$ cat config.mk
export PLATFORM = asap7
export DESIGN_NAME = uart_tx_arbiter
export DESIGN_NICKNAME = d
export VERILOG_FILES = /design/src/rtl/uart_pkg.sv /design/src/rtl/rr_pick.sv /design/src/rtl/uart_tx_arbiter.sv
export SDC_FILE = /design/constraint.sdc
export NUM_CORES = 1
export LEC_CHECK = 0
export BUFFER_PORTS_ARGS = -buffer_cell BUFx2_ASAP7_75t_R
export CORE_ASPECT_RATIO = 2
export CORE_UTILIZATION = 49
export CORNER = WC
export CTS_CLUSTER_SIZE = 16
export DETAILED_ROUTE_END_ITERATION = 16
export PLACE_DENSITY_LB_ADDON = 0.1
export SYNTH_ARGS = -nofsm -noshare
export SYNTH_HDL_FRONTEND = slang
export SYNTH_SLANG_ARGS = --single-unit
export TNS_END_PERCENT = 50
$ cat constraint.sdc
# times in ps, capacitances in fF
create_clock -name clk -period 360 [get_ports clk]
set_input_delay 36 -clock clk [delete_from_list [all_inputs] [get_ports clk]]
set_output_delay 36 -clock clk [all_outputs]
set_load 0.5 [all_outputs]
$ cat src/rtl/uart_pkg.sv
// Shared types for the UART transmit-side arbitration blocks.
package uart_pkg;

    localparam int DATA_W = 8;

    typedef enum logic [2:0] {
        IDLE  = 3'd0,
        LOAD  = 3'd1,
        START = 3'd2,
        SEND  = 3'd3,
        NEXT  = 3'd4
    } state_t;

    // The start timeout counter must be able to hold start_to itself.
    function automatic int to_cnt_w(input int start_to);
        return $clog2(start_to + 1);
    endfunction

endpackage

$ cat src/rtl/rr_pick.sv
// Combinational round-robin select: first set bit of req at or above ptr, wrapping modulo N.
module rr_pick #(
    parameter int N     = 4,
    parameter int IDX_W = 2
) (
    input  logic [N-1:0]     req,
    input  logic [IDX_W-1:0] ptr,
    output logic             found,
    output logic [IDX_W-1:0] idx
);

    logic [IDX_W:0] pos;

    // Scan from the farthest offset down so the nearest hit to ptr is written last.
    always_comb begin
        found = 1'b0;
        idx   = '0;
        pos   = '0;
        for (int i = N - 1; i >= 0; i--) begin
            pos = {1'b0, ptr} + (IDX_W + 1)'(i);
            if (pos >= (IDX_W + 1)'(N)) begin
                pos = pos - (IDX_W + 1)'(N);
            end
            if (req[pos[IDX_W-1:0]]) begin
                found = 1'b1;
                idx   = pos[IDX_W-1:0];
            end
        end
    end

endmodule

$ cat src/rtl/uart_tx_arbiter.sv
// Round-robin arbiter sharing one UART transmitter between NUM_REQ byte streams;
// a granted requester keeps the line until it delivers a byte marked last.
module uart_tx_arbiter
    import uart_pkg::*;
#(
    parameter int NUM_REQ  = 4,
    parameter int IDX_W    = 2,
    parameter int START_TO = 1023
) (
    input  logic                      clk,
    input  logic                      rst,
    input  logic [NUM_REQ-1:0]        req_valid,
    input  logic [DATA_W*NUM_REQ-1:0] req_data,
    input  logic [NUM_REQ-1:0]        req_last,
    output logic [NUM_REQ-1:0]        req_ready,
    output logic                      tx_val,
    output logic [DATA_W-1:0]         tx_data,
    input  logic                      busy,
    output logic                      grant_valid,
    output logic [IDX_W-1:0]          grant_idx,
    output logic                      err_timeout,
    output state_t                    dbg_state
);

    localparam int               CNT_W    = to_cnt_w(START_TO);
    localparam logic [CNT_W-1:0] TO_MAX   = CNT_W'(START_TO);
    localparam logic [IDX_W-1:0] LAST_IDX = IDX_W'(NUM_REQ - 1);

    state_t           state;
    logic [IDX_W-1:0] rr_ptr;
    logic             lock_end;
    logic [CNT_W-1:0] to_cnt;
    logic             pick_found;
    logic [IDX_W-1:0] pick_idx;
    logic             accept;

    rr_pick #(
        .N     (NUM_REQ),
        .IDX_W (IDX_W)
    ) u_pick (
        .req   (req_valid),
        .ptr   (rr_ptr),
        .found (pick_found),
        .idx   (pick_idx)
    );

    // Handshake: a byte moves when req_valid and req_ready are both high at a clock
    // edge; ready is only ever raised for the owner, in LOAD, while the UART is idle.
    assign accept    = (state == LOAD) && !busy && req_valid[grant_idx];
    assign dbg_state = state;

    always_comb begin
        req_ready            = '0;
        req_ready[grant_idx] = accept;
    end

    always_ff @(posedge clk or negedge rst) begin
        if (!rst) begin
            state       <= IDLE;
            rr_ptr      <= '0;
            grant_valid <= 1'b0;
            grant_idx   <= '0;
            lock_end    <= 1'b0;
            to_cnt      <= '0;
            tx_val      <= 1'b0;
            tx_data     <= '0;
            err_timeout <= 1'b0;
        end else begin
            case (state)
                IDLE: begin
                    if (pick_found) begin
                        grant_idx   <= pick_idx;
                        grant_valid <= 1'b1;
                        state       <= LOAD;
                    end
                end
                LOAD: begin
                    if (accept) begin
                        tx_data  <= req_data[grant_idx*DATA_W +: DATA_W];
                        lock_end <= req_last[grant_idx];
                        tx_val   <= 1'b1;
                        to_cnt   <= CNT_W'(1);
                        state    <= START;
                    end
                end
                START: begin
                    // to_cnt holds the number of cycles tx_val has been high so far.
                    if (busy) begin
                        tx_val <= 1'b0;
                        state  <= SEND;
                    end else if (to_cnt == TO_MAX) begin
                        err_timeout <= 1'b1;
                        tx_val      <= 1'b0;
                        state       <= NEXT;
                    end else begin
                        to_cnt <= to_cnt + 1'b1;
                    end
                end
                SEND: begin
                    if (!busy) begin
                        state <= NEXT;
                    end
                end
                NEXT: begin
                    if (lock_end) begin
                        rr_ptr      <= (grant_idx == LAST_IDX) ? '0 : grant_idx + 1'b1;
                        grant_valid <= 1'b0;
                        state       <= IDLE;
                    end else begin
                        state <= LOAD;
                    end
                end
                default: state <= IDLE;
            endcase
        end
    end

endmodule

After elaboration in Yosys (flattened, before gate mapping)
Index checks and enable logic that the tools add are counted.
{ "classes": {"addsub": 9, "magnitude_cmp": 10, "n_eq_ne": 13, "shifts": 1, "muxes": 45, "bitwise": 2, "reduce_logical": 15} }
{ "ops": {"columns": ["cell", "count"], "rows": [
  ["$shiftx A32 B6 Y8", 1],
  ["$mux W10", 3],
  ["$pmux W10 S2", 1],
  ["$mux W2", 9],
  ["$mux W1", 17],
  ["$lt A2 B3 Y1 const B", 5],
  ["$mux W3", 5],
  ["$pmux W3 S5", 1],
  ["$bmux W1 S2", 6],
  ["$ne A2 B2 Y1 const B", 6],
  ["$add A10 B1 Y10 const B", 1],
  ["$eq A10 B10 Y1 const B", 1],
  ["$ge A3 B3 Y1 const B", 3],
  ["$reduce_and A3 Y1", 3],
  ["$reduce_and A4 Y1", 2],
  ["$sub A2 B1 Y2 const B", 4],
  ["$add A2 B2 Y3 const B", 2],
  ["$eq A3 B2 Y1 const B", 2],
  ["$reduce_and A2 Y1", 3],
  ["$and A4 B4 Y4", 1],
  ["$pmux W1 S2", 2],
  ["$reduce_bool A2 Y1", 2],
  ["$add A2 B1 Y3 const B", 1],
  ["$eq A3 B1 Y1 const B", 1],
  ["11 further kinds", 13]
]} }
{ "word_totals": {"register_bits": 29} }

Logic depth before layout (Yosys ltp)
Gate-level depths: netlist of the first run.
{ "depth": {"ltp_word": 11, "depth_mapped": 7, "mapped_depth_nobuf": 5} }

Modules after synthesis
Synthesis of the first run repeated with hierarchy kept, for this count alone.
{ "unflattened": {"cells_unflattened": 238, "hier_area_um2": 29.568} }
{ "by_module_without_submodules": {"columns": ["module", "instances", "cells_per_inst", "area_per_inst_um2", "seq_area_each_um2"], "rows": [
  ["uart_tx_arbiter", 1, 224, 28.314, 10.993],
  ["rr_pick", 1, 14, 1.254, 0.000]
]} }

Worst setup path before layout of the first run
OpenSTA, ideal clock, no wires.
{ "synth_timing": {"path_type": "flip-flop to flip-flop", "from": "register to_cnt[0]", "to": "register state[2], in the netlist dbg_state[2]", "setup_ps": 36.0, "t_arrival_ps": 378.5, "required_ps": 324.0, "slack_ps": -54.4, "stages_incl_launch_ff": 6, "path_cell_list": "DFFASRHQNx1 -> OR3x1 -> OR5x1 -> NAND2x1 -> OA211x2 -> AND4x2"} }
{ "synth_via": {"elab_chain_len": 3} }
{ "synth_lines": {"columns": ["element", "line_no", "rtl"], "rows": [
  ["start, declared", "uart_tx_arbiter.sv:32", "logic [CNT_W-1:0] to_cnt;"],
  ["start signal, assigned", "uart_tx_arbiter.sv:96", "to_cnt <= to_cnt + 1'b1;"],
  ["$eq A10 B10 Y1", "uart_tx_arbiter.sv:91", "end else if (to_cnt == TO_MAX) begin"],
  ["$ne A3 B3 Y1 (no source line)", null, null],
  ["$reduce_and A4 Y1 (no source line)", null, null],
  ["end signal, assigned", "uart_tx_arbiter.sv:90", "state <= SEND;"],
  ["end signal, assigned", "uart_tx_arbiter.sv:94", "state <= NEXT;"],
  ["end signal, assigned", "uart_tx_arbiter.sv:101", "state <= NEXT;"],
  ["end, declared", "uart_tx_arbiter.sv:29", "state_t state;"]
]} }
Every way passes these cells.
A chain may end at the register's enable or synchronous reset.

Worst setup path after layout of the first run
{ "layout_timing": {"from": "register grant_idx[0]", "to": "output req_ready[0]"} }
{ "layout_via": {"elab_chain_len": 5, "word_cells_on_any_way": 9, "classes_between": "order compare: 2; mux: 4; bitwise: 1; reduce/logical: 2"} }
{ "layout_lines": {"columns": ["element", "line_no", "rtl"], "rows": [
  ["start, declared", "uart_tx_arbiter.sv:20", "output logic [IDX_W-1:0] grant_idx,"],
  ["start signal, assigned", "uart_tx_arbiter.sv:72", "grant_idx <= pick_idx;"],
  ["$lt A2 B3 Y1 (not written as such) / $ge A2 B1 Y1 (equally long branches)", "uart_tx_arbiter.sv:54", "req_ready[grant_idx] = accept;"],
  ["$logic_and A1 B1 Y1 (not written as such)", "uart_tx_arbiter.sv:54", null],
  ["$mux W1 (not written as such)", "uart_tx_arbiter.sv:54", null],
  ["$demux W1 S2", "uart_tx_arbiter.sv:54", null],
  ["$and A4 B4 Y4 (no source line) (*)", null, null],
  ["end, declared", "uart_tx_arbiter.sv:15", "output logic [NUM_REQ-1:0] req_ready,"]
]} }
Every way passes the cells marked *; elsewhere a longest branch is shown, timed or not. The select of a mux whose other input is x is not followed.

==> results by group, run 1 <==
Pwr
  – Post-layout total power: 0.000572 W
  – Peak supply drop: about 8.3 mV
  – Cell-internal power: 0.000356 W
  – Switching power of the nets: about 0.00022 W
  – Clock power frac: 9.6%
  – Switching power share of the total: 37.6%
  – Leakage Power: 506 nW
  – Pwr dens: 12,500 mW/mm^2
  – Sequential group share of total power: 23.6%
  – Combinational group share of total power: 66.7%

Synthesis
  – Yosys reg bits: 29
  – Sequential area share after synthesis: 34.9%
  – Mean instance size in the synthesized netlist: 0.122 um^2
  – Post-synthesis instance area: 31.5 um^2
  – Count of cell types in the netlist: 29
  – Warning count from the yosys run: 1
  – Most used flip-flop cell after synthesis: DFFASRHQNx1
  – Fraction of registers with async set/reset: 100%
  – Gate Count Post-Synth: approximately 260

Global route
  – Global-route wire length before repair: 1240 um
  – Global router's overall resource usage: under 10%
  – Number of global-route vias before repair: 2,831
  – Global route overflow: 0
  – Maximum number of pins on one net before global-route repair: 30

Place
  – Port Buf Inserts: 62
  – Placed cell area: around 43 um^2
  – Worst slack, placed: -31.7 ps
  – Final estimated routing congestion in global placement: 0.522
  – Hpwl dp: 618 um

STA
  – Max-slew violation count: 0
  – Max Clock Freq: around 2300 MHz
  – Worst Setup Slack, final: -80.0 ps
  – Period Utilization, post-route: 122%
  – Final Hold Fails: 0
  – Slew at the pin closest to its max-slew limit: 191 ps
  – Clock tree skew after final layout: 3.68 ps
  – Minimum period implied by the final worst setup slack: around 440 ps
  – Number of setup violations in the final report: 30
  – RSZ-0062 raised after global routing: true
  – Worst relative slew slack: 40.3%

Route
  – Wire length on M2: 214 um
  – 1st-pass router iterations: 2
  – Number of nets with antenna violations after detailed routing: 0
  – Total length of routed wires: about 760 um
  – Via density per instance: 5.74
  – DRC violation count after routing: 0
  – Number of vias in the routed layout: 2,811
  – Routed wirelength normalized by instance count: 1.55 um
  – Routed wl M3: roughly 450 um
  – Routed length on M4: 54 um
  – Initial DRC Count: 33

Layout
  – Most frequent cells in the layout: BUFx2 (98), INVx1 (35), DFFASRHQNx1 (29), TIEHIx1 (29), AO21x1 (22)
  – Share of layout cells above drive strength 1: 49.0%
  – Post-route cell area: roughly 46 um^2
  – Fill count: 356
  – Layout area overhead: 45.0%
  – Final #Nets: 450
  – Utilization of the core after routing: 73.5%
  – Antenna diode count: 0
  – Most common cell after layout, fill and taps aside: BUFx2

Clocking
  – Htree depth: 2
  – Insertion delay of the later-clocked pin in the worst-skew pair: 77 ps
  – Number of buffers created by CTS: 5
  – CTS root buffer: BUFx4
  – Clock transition at the registers of the reported paths: approximately 28 ps
  – Clock sink count: 29
  – Clock Path Buffers: 2
  – TritonCTS clock tree: built

Critical path
  – Data required, critical path: 324 ps
  – Critical Path Fanout Max: 6
  – Crit. End Element: primary output
  – Category of the most critical setup path: reg -> out
  – Crit path launch type: flop
  – Arr. time, crit path: 404 ps

Floorplan
  – # rows: 41
  – Width of the chip: roughly 7.7 um
  – Total Die Area: 102 um^2
  – Core Area: 62.2 um^2
  – Vertical die dimension: 13.3 um
  – Number of placed I/O pins: 63
  – Initial Util: 50.7%

Status
  – Violations in the final reports: negative setup slack
  – Run status: complete, but fails checks

Hold path
  – Min-delay worst type: in -> reg

Run
  – Number of maximum-capacitance violations: 0
## layer usage
metal  vias up  share of wire [%]  global-route usage, %
M6           0                  0                      0
M5           0                5.5                   4.61
M4          34                7.1                   2.97
M7           -                  0                      0
M2        1492                 28                   15.5
M1        1151                  -                      -
M3         134                 59                   22.0
## metrics by stage
stage          setup TNS, ps  instances  hold slack [ps]
2_1_floorplan           -437        287             7.75
3_3_place_gp            -569        463             79.6
3_5_place_dp            -584        463             79.8
4_1_cts                 -989        478             6.30
5_1_grt                -1469        490             6.00
6_report               -1191        490             8.94
## cells by family (layout without fill, tap and decap cells)
group,Yosys count,after routing,synth area share (%)
buffers and inverters,53,174,8.83
AOI/OAI and AO/OA,81,81,28.6
other,1,29,0.139
and+or+nand+nor,94,94,27.0
xor gates and xnor gates,1,1,0.509
DFF,29,29,34.9
## critical path, cell delays in order (launching register included)
cell and delay (ps):
DFFASRHQNx1 119, NAND2x1 22, OA211x2 62, NOR2x2 21, AND2x4 34, AND3x1 41
BUFx3 27
## registers in the layout, summed over array words and instances, names as in the netlist, 2 cells and up
register	flops
dbg_state	3
rr_ptr	2
tx_data	8
to_cnt	10
grant_idx	2
## synth_stat cells (all sizes together), types with 2 or more instances
master | count | share of area [%]
AND3 | 23 | 6.8
INV | 39 | 5.6
OAI21 | 13 | 4.8
AND2 | 9 | 2.5
BUF | 14 | 3.3
NOR2 | 7 | 1.9
NAND2 | 21 | 5.8
AOI22 | 3 | 1.4
OA31 | 2 | 1.4
OA211 | 17 | 6.3
DFFASRHQN | 29 | 35
OR3 | 10 | 2.8
AOI21 | 9 | 3.3
AND4 | 2 | 0.69
OA21 | 11 | 3.6
OR4 | 7 | 2.3
OR2 | 14 | 3.9
AO21 | 23 | 6.4
## area by class of cell
cell class                      instances  area (um^2)  share of cell area [%]
Clock buffer                            7        0.758                    1.66
Clock inverter                          1       0.0729                   0.160
Inverter                               39         1.79                    3.92
Multi-Input combinational cell        176         17.9                    39.2
Sequential cell                        29         11.0                    24.1
Tap cell                               82         2.39                    5.23
Tie cell                               29         1.27                    2.78
Timing Repair Buffer                  127         10.5                    23.0
## power groups by stage
| stage | logic (W) | clock network [W] | registers (W) |
|---|---|---|---|
| after floorplan | 0.000230 | 0 | 0.000134 |
| after global placement | 0.000333 | 0 | 0.000137 |
| after detailed placement | 0.000335 | 0 | 0.000137 |
| after CTS | 0.000352 | 0.0000555 | 0.000135 |
| after global routing | 0.000401 | 0.0000583 | 0.000137 |
| final | 0.000382 | 0.0000550 | 0.000135 |
## final timing paths
check | start | endpoint | slack, ps | cells after the start
min in group asynchronous | rst | tx_data[7] | 9 | 2
worst min-delay path | busy | tx_val | 9 | 3
worst max-delay path | grant_idx[0] | req_ready[0] | -80 | 6
max in group asynchronous | rst | dbg_state[0] | 304 | 2
worst min register to register | tx_data[0] | tx_data[0] | 84 | 1
worst max register to register | grant_idx[0] | tx_data[1] | -66 | 9
## repair_timing
action | 4_1_cts | 5_1_grt
setup buffers | 7 | 11
pin swaps | 5 | 11
hold endpoints to repair | 29 | 0
setup endpoints to repair | 29 | 31
gates cloned | 0 | 1
resized for setup | 14 | 12
hold buffers | 1 | 0
No activity file was read; power rests on OpenSTA's default activity.
==> inputs of run 2 (changes only) <==
SETUP_SLACK_MARGIN = 50.0   (was not set)
==> run 2 against run 1 <==
Compared with the run above:
- the run still ends with negative setup slack unresolved
- flip-flop and latch count stayed put
- first-iteration DRC count decreased by 15%
- final cell count down 1.2%
- clock power grew 26%
- hold slack better by 1.1 ps
- sequential power is essentially flat
- worst setup slack improved by 7.6 ps
- total power rose by 5.3%
- critical path type unchanged
- global-route usage decreased by 0.16 points
- wire length is 2.8% lower
- fmax increased by 1.7%
==> results by group, run 2 (synthesis gave the netlist of run 1 again) <==
Status
  – Run status: complete, but fails checks
  – Violations in the final reports: negative setup slack

Critical path
  – Arr. time, crit path: 396 ps (-8 ps)
  – Data required, critical path: 324 ps (about the same)
  – Reg2reg path depth: 11 (+2)
  – Largest stage delay on the critical path: 89 ps (-30 ps)
  – Launching point of the worst reg2reg path: grant_idx[0]
  – FF-to-FF setup slack: -64 ps (+2 ps)
  – Logic depth of the worst path, buffers included: 7 (+1)
  – Category of the most critical setup path: reg -> out
  – CP cell instances: BUFx6f -> NAND2x1 -> OA211x2 -> NOR2x2 -> AND2x4 -> AND3x1 -> BUFx3
  – Dominant delay contributor by cell family on the critical path: simple AND/OR/NAND/NOR gates
  – Crit path launch type: flop
  – Critical Path Fanout Max: 6 (unchanged)
  – Number of buffers and inverters on the critical path: 2 (+1)
  – Crit. End Element: primary output
  – Cell type of the slowest stage on the worst timing path: DFFASRHQNx1
  – Reg-to-Reg End: tx_data[1]

STA
  – Minimum period implied by the final worst setup slack: 432 ps (-7.56 ps)
  – Final Hold Fails: 0 (unchanged)
  – Period Utilization, post-route: 120% (-2.1 points)
  – Worst relative slew slack: 40.1% (-0.24 points)
  – Worst Setup Slack, final: -72.4 ps (+7.56 ps)
  – Number of setup violations in the final report: 27 (-10%)
  – Max Clock Freq: 2310 MHz (+1.7%)
  – Slew at the pin closest to its max-slew limit: 192 ps (+0.753 ps)
  – RSZ-0062 raised after global routing: true
  – Clock tree skew after final layout: 5.16 ps (+1.48 ps)
  – Max-slew violation count: 0 (unchanged)

Hold path
  – Number of instances on the worst hold path: 3 (unchanged)
  – Worst Hold End: tx_val
  – Hold path start: busy
  – Min-delay worst type: in -> reg

Layout
  – Combined area of the multi-input logic cells: 18.3 um^2 (+2.1%)
  – Share of layout cells above drive strength 1: 48.5% (-0.51 points)
  – Final #Nets: 444 (-1.3%)
  – Layout area overhead: 48.1%
  – Antenna diode count: 0 (unchanged)
  – Most common cell after layout, fill and taps aside: BUFx2
  – Top reg by flops: to_cnt
  – Sequential cell area in the final layout: 11.0 um^2 (unchanged)
  – Count of placed standard cells in the final layout, fillers left out: 484 (-1.2%)
  – Fill count: 348 (-2.2%)
  – Most frequent cells in the layout: BUFx2 (85), INVx1 (35), DFFASRHQNx1 (29), TIEHIx1 (29), AO21x1 (22)
  – Flip-flop count of the largest register, all copies and words added: 10 (unchanged)
  – Post-route cell area: 46.7 um^2 (+2.1%)

Route
  – Routed wirelength normalized by instance count: 1.53 um (-1.6%)
  – 1st-pass router iterations: 2 (unchanged)
  – Total length of routed wires: 740 um (-2.8%)
  – Initial DRC Count: 28 (-15%)
  – Number of vias in the routed layout: 2,779 (-1.1%)
  – Number of nets with antenna violations after detailed routing: 0 (unchanged)
  – Via density per instance: 5.74 (about the same)
  – DRC violation count after routing: 0 (unchanged)

Pwr
  – Clock power frac: 11.5% (+1.9 points)
  – Pwr dens: 12,900 mW/mm^2 (+3.1%)
  – Leakage Power: 539 nW (+6.6%)
  – Peak supply drop: 9.68 mV (+17%)
  – Switching power of the nets: 0.000219 W (+1.6%)
  – Switching power share of the total: 36.3% (-1.3 points)
  – Combinational group share of total power: 66.4% (-0.3 points)
  – Sequential group share of total power: 22.2% (-1.4 points)
  – Cell-internal power: 0.000383 W (+7.5%)

Floorplan
  – Initial Util: 50.7% (unchanged)
  – # rows: 41 (unchanged)
  – Vertical die dimension: 13.3 um (unchanged)
  – Total Die Area: 102 um^2 (unchanged)
  – Width of the chip: 7.67 um (unchanged)
  – Core Area: 62.2 um^2 (unchanged)
  – Number of placed I/O pins: 63 (unchanged)

Place
  – Final estimated routing congestion in global placement: 0.517 (-1.0%)
  – Port Buf Inserts: 62 (unchanged)
  – Hpwl dp: 587 um (-5.1%)
  – Placed cell area: 42.4 um^2 (-0.75%)
  – Placed insts: 462 (-0.22%)

Clocking
  – Number of buffers created by CTS: 5 (unchanged)
  – Clock sink count: 29 (unchanged)
  – Htree depth: 2 (unchanged)
  – TritonCTS clock tree: built
  – Insertion delay of the later-clocked pin in the worst-skew pair: 78 ps (about the same)
  – CTS root buffer: BUFx4
  – Clock transition at the registers of the reported paths: 30 ps (+2 ps)
  – Clock Path Buffers: 2 (unchanged)

Global route
  – Number of global-route vias before repair: 2,785 (-1.6%)
  – Global route overflow: 0 (unchanged)
  – Global-route wire length before repair: 1220 um (-1.9%)
  – Maximum number of pins on one net before global-route repair: 30 (unchanged)
  – Global router's overall resource usage: 9.22% (-0.16 points)

Run
  – Number of maximum-capacitance violations: 0 (unchanged)
[run 2: cell count changes in the layout (fill, tap and decap cells not counted), sizes merged]
cell,change
INV,-1
BUF,-5
[run 2: power groups by stage]
stage	Clock [W]	Sequential (W)	Combinational [W]
floorplan	0	0.000135	0.000238
global placement	0	0.000135	0.000323
detailed placement	0	0.000135	0.000326
CTS	0.0000692	0.000133	0.000372
global route	0.0000720	0.000136	0.000418
finish	0.0000691	0.000134	0.000400
[run 2: what timing repair did]
item	4_1_cts	5_1_grt
pin swaps	11	8
setup buffers	9	2
hold buffers	1	0
cloned	1	1
gates resized for setup	41	13
endpoints found under the setup margin	36	37
endpoints found under the hold margin	29	0
[run 2: worst min-delay path: stages]
cell,delay (ps)
BUFx2,31
OAI21x1,15
AO21x1,30
[run 2: worst max path at each step]
stage                       from            to
global placement       to_cnt[2]  dbg_state[2]
CTS                 grant_idx[0]  req_ready[0]
floorplan              to_cnt[0]  dbg_state[2]
global route        grant_idx[1]  req_ready[0]
detailed placement     to_cnt[4]     to_cnt[7]
finish              grant_idx[0]  req_ready[0]
[run 2: metal layers]
metal / part of all wire [%] / wire length [um] / up-vias / GRT usage, %
M7: 0 / 0 / - / 0
M6: 0 / 0 / 0 / 0
M5: 4.5 / 33 / 0 / 4.02
M1: - / - / 1139 / -
M2: 29 / 216 / 1479 / 15.7
M4: 7.2 / 53 / 30 / 3.05
M3: 59 / 436 / 131 / 21.5
[run 2: final cells by class]
| class | count | share of cell area, % |
|---|---|---|
| Multi-Input combinational cell | 176 | 39.2 |
| Sequential cell | 29 | 23.6 |
| Timing Repair Buffer | 121 | 23.3 |
| Tap cell | 82 | 5.12 |
| Inverter | 39 | 3.87 |
| Tie cell | 29 | 2.72 |
| Clock buffer | 8 | 2.28 |
[run 2: stage by stage]
stage / hold slack, ps / power [W] / TNS, ps / util (%) / setup WS, ps
after floorplan: 7.75 / 0.000372 / -368 / - / -54.4
after global placement: 79.8 / 0.000458 / -244 / 68.3 / -32.7
after detailed placement: 80.6 / 0.000461 / -298 / 68.3 / -36.7
after CTS: 8.29 / 0.000575 / -1098 / 73.4 / -75.5
after global routing: 7.33 / 0.000625 / -1507 / 75.1 / -87.8
final: 10.0 / 0.000602 / -1192 / 75.1 / -72.4
==> inputs of run 3 (changes only) <==
CORE_UTILIZATION = 48   (was 49)
PLACE_DENSITY = 0.86   (was not set)
PLACE_DENSITY_LB_ADDON = not set   (was 0.1)
SYNTH_HIERARCHICAL = 1   (was not set)
SYNTH_MINIMUM_KEEP_SIZE = 0   (was not set)
==> run 3 against run 2 <==
Compared with the run above:
- the run still ends with negative setup slack unresolved
- fmax is 2.9% lower
- global-route usage fell by 0.16 points
- combinational power is 15% lower
- via count decreased by 2.0%
- non-clock buffer count down 10
- critical path type unchanged
==> results by group, run 3 <==
STA
  – Worst relative slew slack: 38.9% (-1.2 points)
  – Slew at the pin closest to its max-slew limit: 195 ps (+3.73 ps)
  – Clock tree skew after final layout: 4.14 ps (-1.02 ps)
  – RSZ-0062 raised after global routing: true
  – Minimum period implied by the final worst setup slack: 445 ps (+12.8 ps)
  – Number of setup violations in the final report: 29 (+7.4%)
  – Max Clock Freq: 2250 MHz (-2.9%)
  – Period Utilization, post-route: 124% (+3.6 points)
  – Worst Setup Slack, final: -85.2 ps (-12.8 ps)
  – Final Hold Fails: 0 (unchanged)
  – Max-slew violation count: 0 (unchanged)

Layout
  – Top reg by flops: to_cnt
  – Flip-flop count of the largest register, all copies and words added: 10 (unchanged)
  – Most frequent cells in the layout: BUFx2 (89), INVx1 (33), DFFASRHQNx1 (29), TIEHIx1 (29), AND3x1 (17)
  – Antenna diode count: 0 (unchanged)
  – Most common cell after layout, fill and taps aside: BUFx2
  – Share of layout cells above drive strength 1: 47.0% (-1.5 points)
  – Layout area overhead: 45.3%
  – Post-route cell area: 43.0 um^2 (-7.9%)
  – Final #Nets: 414 (-6.8%)

Critical path
  – Category of the most critical setup path: reg -> out
  – Crit path launch type: flop
  – Largest stage delay on the critical path: 94 ps (+5 ps)
  – Cell type of the slowest stage on the worst timing path: DFFASRHQNx1
  – Crit. End Element: primary output
  – Critical Path Fanout Max: 5 (-1)
  – Arr. time, crit path: 409 ps (+13 ps)
  – CP cell instances: BUFx2 -> AND3x2 -> BUFx6f -> AND2x4 -> AND3x1 -> BUFx3
  – Reg2reg path depth: 6 (-5)
  – Data required, critical path: 324 ps (about the same)

Synthesis
  – Post-synthesis instance area: 29.6 um^2 (-6.2%)
  – Cell types with the largest area share after synthesis: DFFASRHQNx1 (37%), OAI21x1 (5.9%), AND3x1 (5.6%)
  – Count of cell types in the netlist: 29 (unchanged)
  – Gate Count Post-Synth: 238 (-8.1%)
  – Sequential area share after synthesis: 37.2% (+2.3 points)
  – Cell with the most instances after synthesis: INVx1
  – Fraction of registers with async set/reset: 100% (unchanged)
  – Fraction of synthesized cell area taken by the top area cell type: 37.2% (+2.3 points)
  – Yosys reg bits: 29 (unchanged)
  – Cell type contributing the most total cell area after synthesis: DFFASRHQNx1
  – Most used flip-flop cell after synthesis: DFFASRHQNx1
  – Warning count from the yosys run: 33 (+32)
  – Top cells by instance count after synthesis: INVx1 (38), DFFASRHQNx1 (29), AND3x1 (19), AO21x1 (16), OAI21x1 (15)
  – Mean instance size in the synthesized netlist: 0.124 um^2 (+2.1%)

Clocking
  – Htree depth: 2 (unchanged)
  – Insertion delay of the later-clocked pin in the worst-skew pair: 77 ps (about the same)
  – Clock transition at the registers of the reported paths: 29 ps (about the same)
  – CTS root buffer: BUFx4
  – Clock sink count: 29 (unchanged)
  – Number of buffers created by CTS: 5 (unchanged)
  – TritonCTS clock tree: built
  – Clock Path Buffers: 2 (unchanged)

Route
  – Number of vias in the routed layout: 2,723 (-2.0%)
  – DRC violation count after routing: 0 (unchanged)
  – Wire length on M2: 200 um (-7.4%)
  – Via density per instance: 6.02 (+4.9%)
  – Total length of routed wires: 738 um (-0.27%)
  – Number of nets with antenna violations after detailed routing: 0 (unchanged)
  – Routed length on M4: 60 um (+13%)
  – Highest routing layer actually used: M5
  – Initial DRC Count: 61 (+120%)
  – Routed wl M3: 429 um (-1.6%)
  – 1st-pass router iterations: 3 (+1)
  – Routed wirelength normalized by instance count: 1.63 um (+6.8%)

Global route
  – Global-route wire length before repair: 1160 um (-4.5%)
  – Number of global-route vias before repair: 2,669 (-4.2%)
  – Maximum number of pins on one net before global-route repair: 32 (+6.7%)
  – Global router's overall resource usage: 9.06% (-0.16 points)
  – Global route overflow: 0 (unchanged)

Status
  – Violations in the final reports: negative setup slack
  – Run status: complete, but fails checks

Place
  – Final estimated routing congestion in global placement: 0.526 (+1.8%)
  – Hpwl dp: 547 um (-6.8%)
  – Placed cell area: 39.8 um^2 (-6.1%)
  – Worst slack, placed: -80.5 ps (-43.8 ps)
  – Port Buf Inserts: 62 (unchanged)

Run
  – Number of maximum-capacitance violations: 0 (unchanged)

Pwr
  – Leakage Power: 476 nW (-12%)
  – Peak supply drop: 8.89 mV (-8.2%)
  – Pwr dens: 12,900 mW/mm^2 (about the same)

Floorplan
  – Initial Util: 49.7% (-1.0 points)
  – Total Die Area: 98.9 um^2 (-3.4%)
  – Width of the chip: 7.55 um (-1.6%)
  – # rows: 40 (-2.4%)
  – Core Area: 59.5 um^2 (-4.3%)
  – Vertical die dimension: 13.1 um (-1.8%)
  – Number of placed I/O pins: 63 (unchanged)

Hold path
  – Min-delay worst type: in -> reg
  – Number of instances on the worst hold path: 3 (unchanged)
## run 3: worst max-delay path, delay by kind of cell (launching register included)
kind	cells	cell delay (ps)
flip-flops	1	94
AND/OR/NAND/NOR	3	130
buffers and inverters	3	107
## run 3: worst paths after layout
path | to | slack (ps) | start
max | req_ready[0] | -85 | dbg_state[1]
min | grant_idx[0] | 11 | req_valid[0]
max reg2reg | to_cnt[2] | -76 | to_cnt[0]
min reg2reg | err_timeout | 84 | err_timeout
max in group asynchronous | dbg_state[0] | 302 | rst
min in group asynchronous | tx_data[2] | 11 | rst
## run 3: routing by layer
metal | GRT usage, % | up-vias
M1 | - | 1043
M2 | 15.3 | 1462
M3 | 21.3 | 180
M4 | 2.64 | 38
M5 | 4.58 | 0
M6 | 0 | 0
M7 | 0 | -
## run 3: through the flow
stage                     std cells  power (W)  setup TNS, ps  utilization, %  hold slack, ps
final                           452   0.000554          -1625            72.2            10.5
after floorplan                 266   0.000369          -1150               -            7.75
after global routing            452   0.000575          -1889            72.2            9.04
after global placement          431   0.000446          -1121            67.0            79.7
after detailed placement        431   0.000452          -1279            67.0            80.3
after CTS                       448   0.000536          -1588            71.0            8.04
## run 3: where the power goes
part / switching [W] / internal (W)
clock network: 0.0000255 / 0.0000431
logic: 0.000159 / 0.000180
registers: 0.0000251 / 0.000121
total: 0.000210 / 0.000344
## run 3: kinds of logic after synthesis
kind of cell / share of synthesized area [%]
compound gates: 24.6
xor+xnor: 2.17
flops: 37.2
other cells: 0.148
buf+inv: 9.27
simple gates: 26.7
## run 3: cell type report
cell class / count / area (um^2)
sequential: 29 / 11.0
clock buffer: 8 / 1.06
fill: 295 / 16.5
inverter: 40 / 1.85
multi-input combinational: 155 / 16.2
timing repair buffer: 111 / 9.26
tie: 29 / 1.27
tap: 80 / 2.33
## run 3: timing repair
action,in CTS,in global routing
endpoints found under the hold margin,29,0
hold buffers,1,0
pin swaps,19,8
setup endpoints to repair,36,38
setup buffers,8,2
gates cloned,0,2
gates resized for setup,24,12
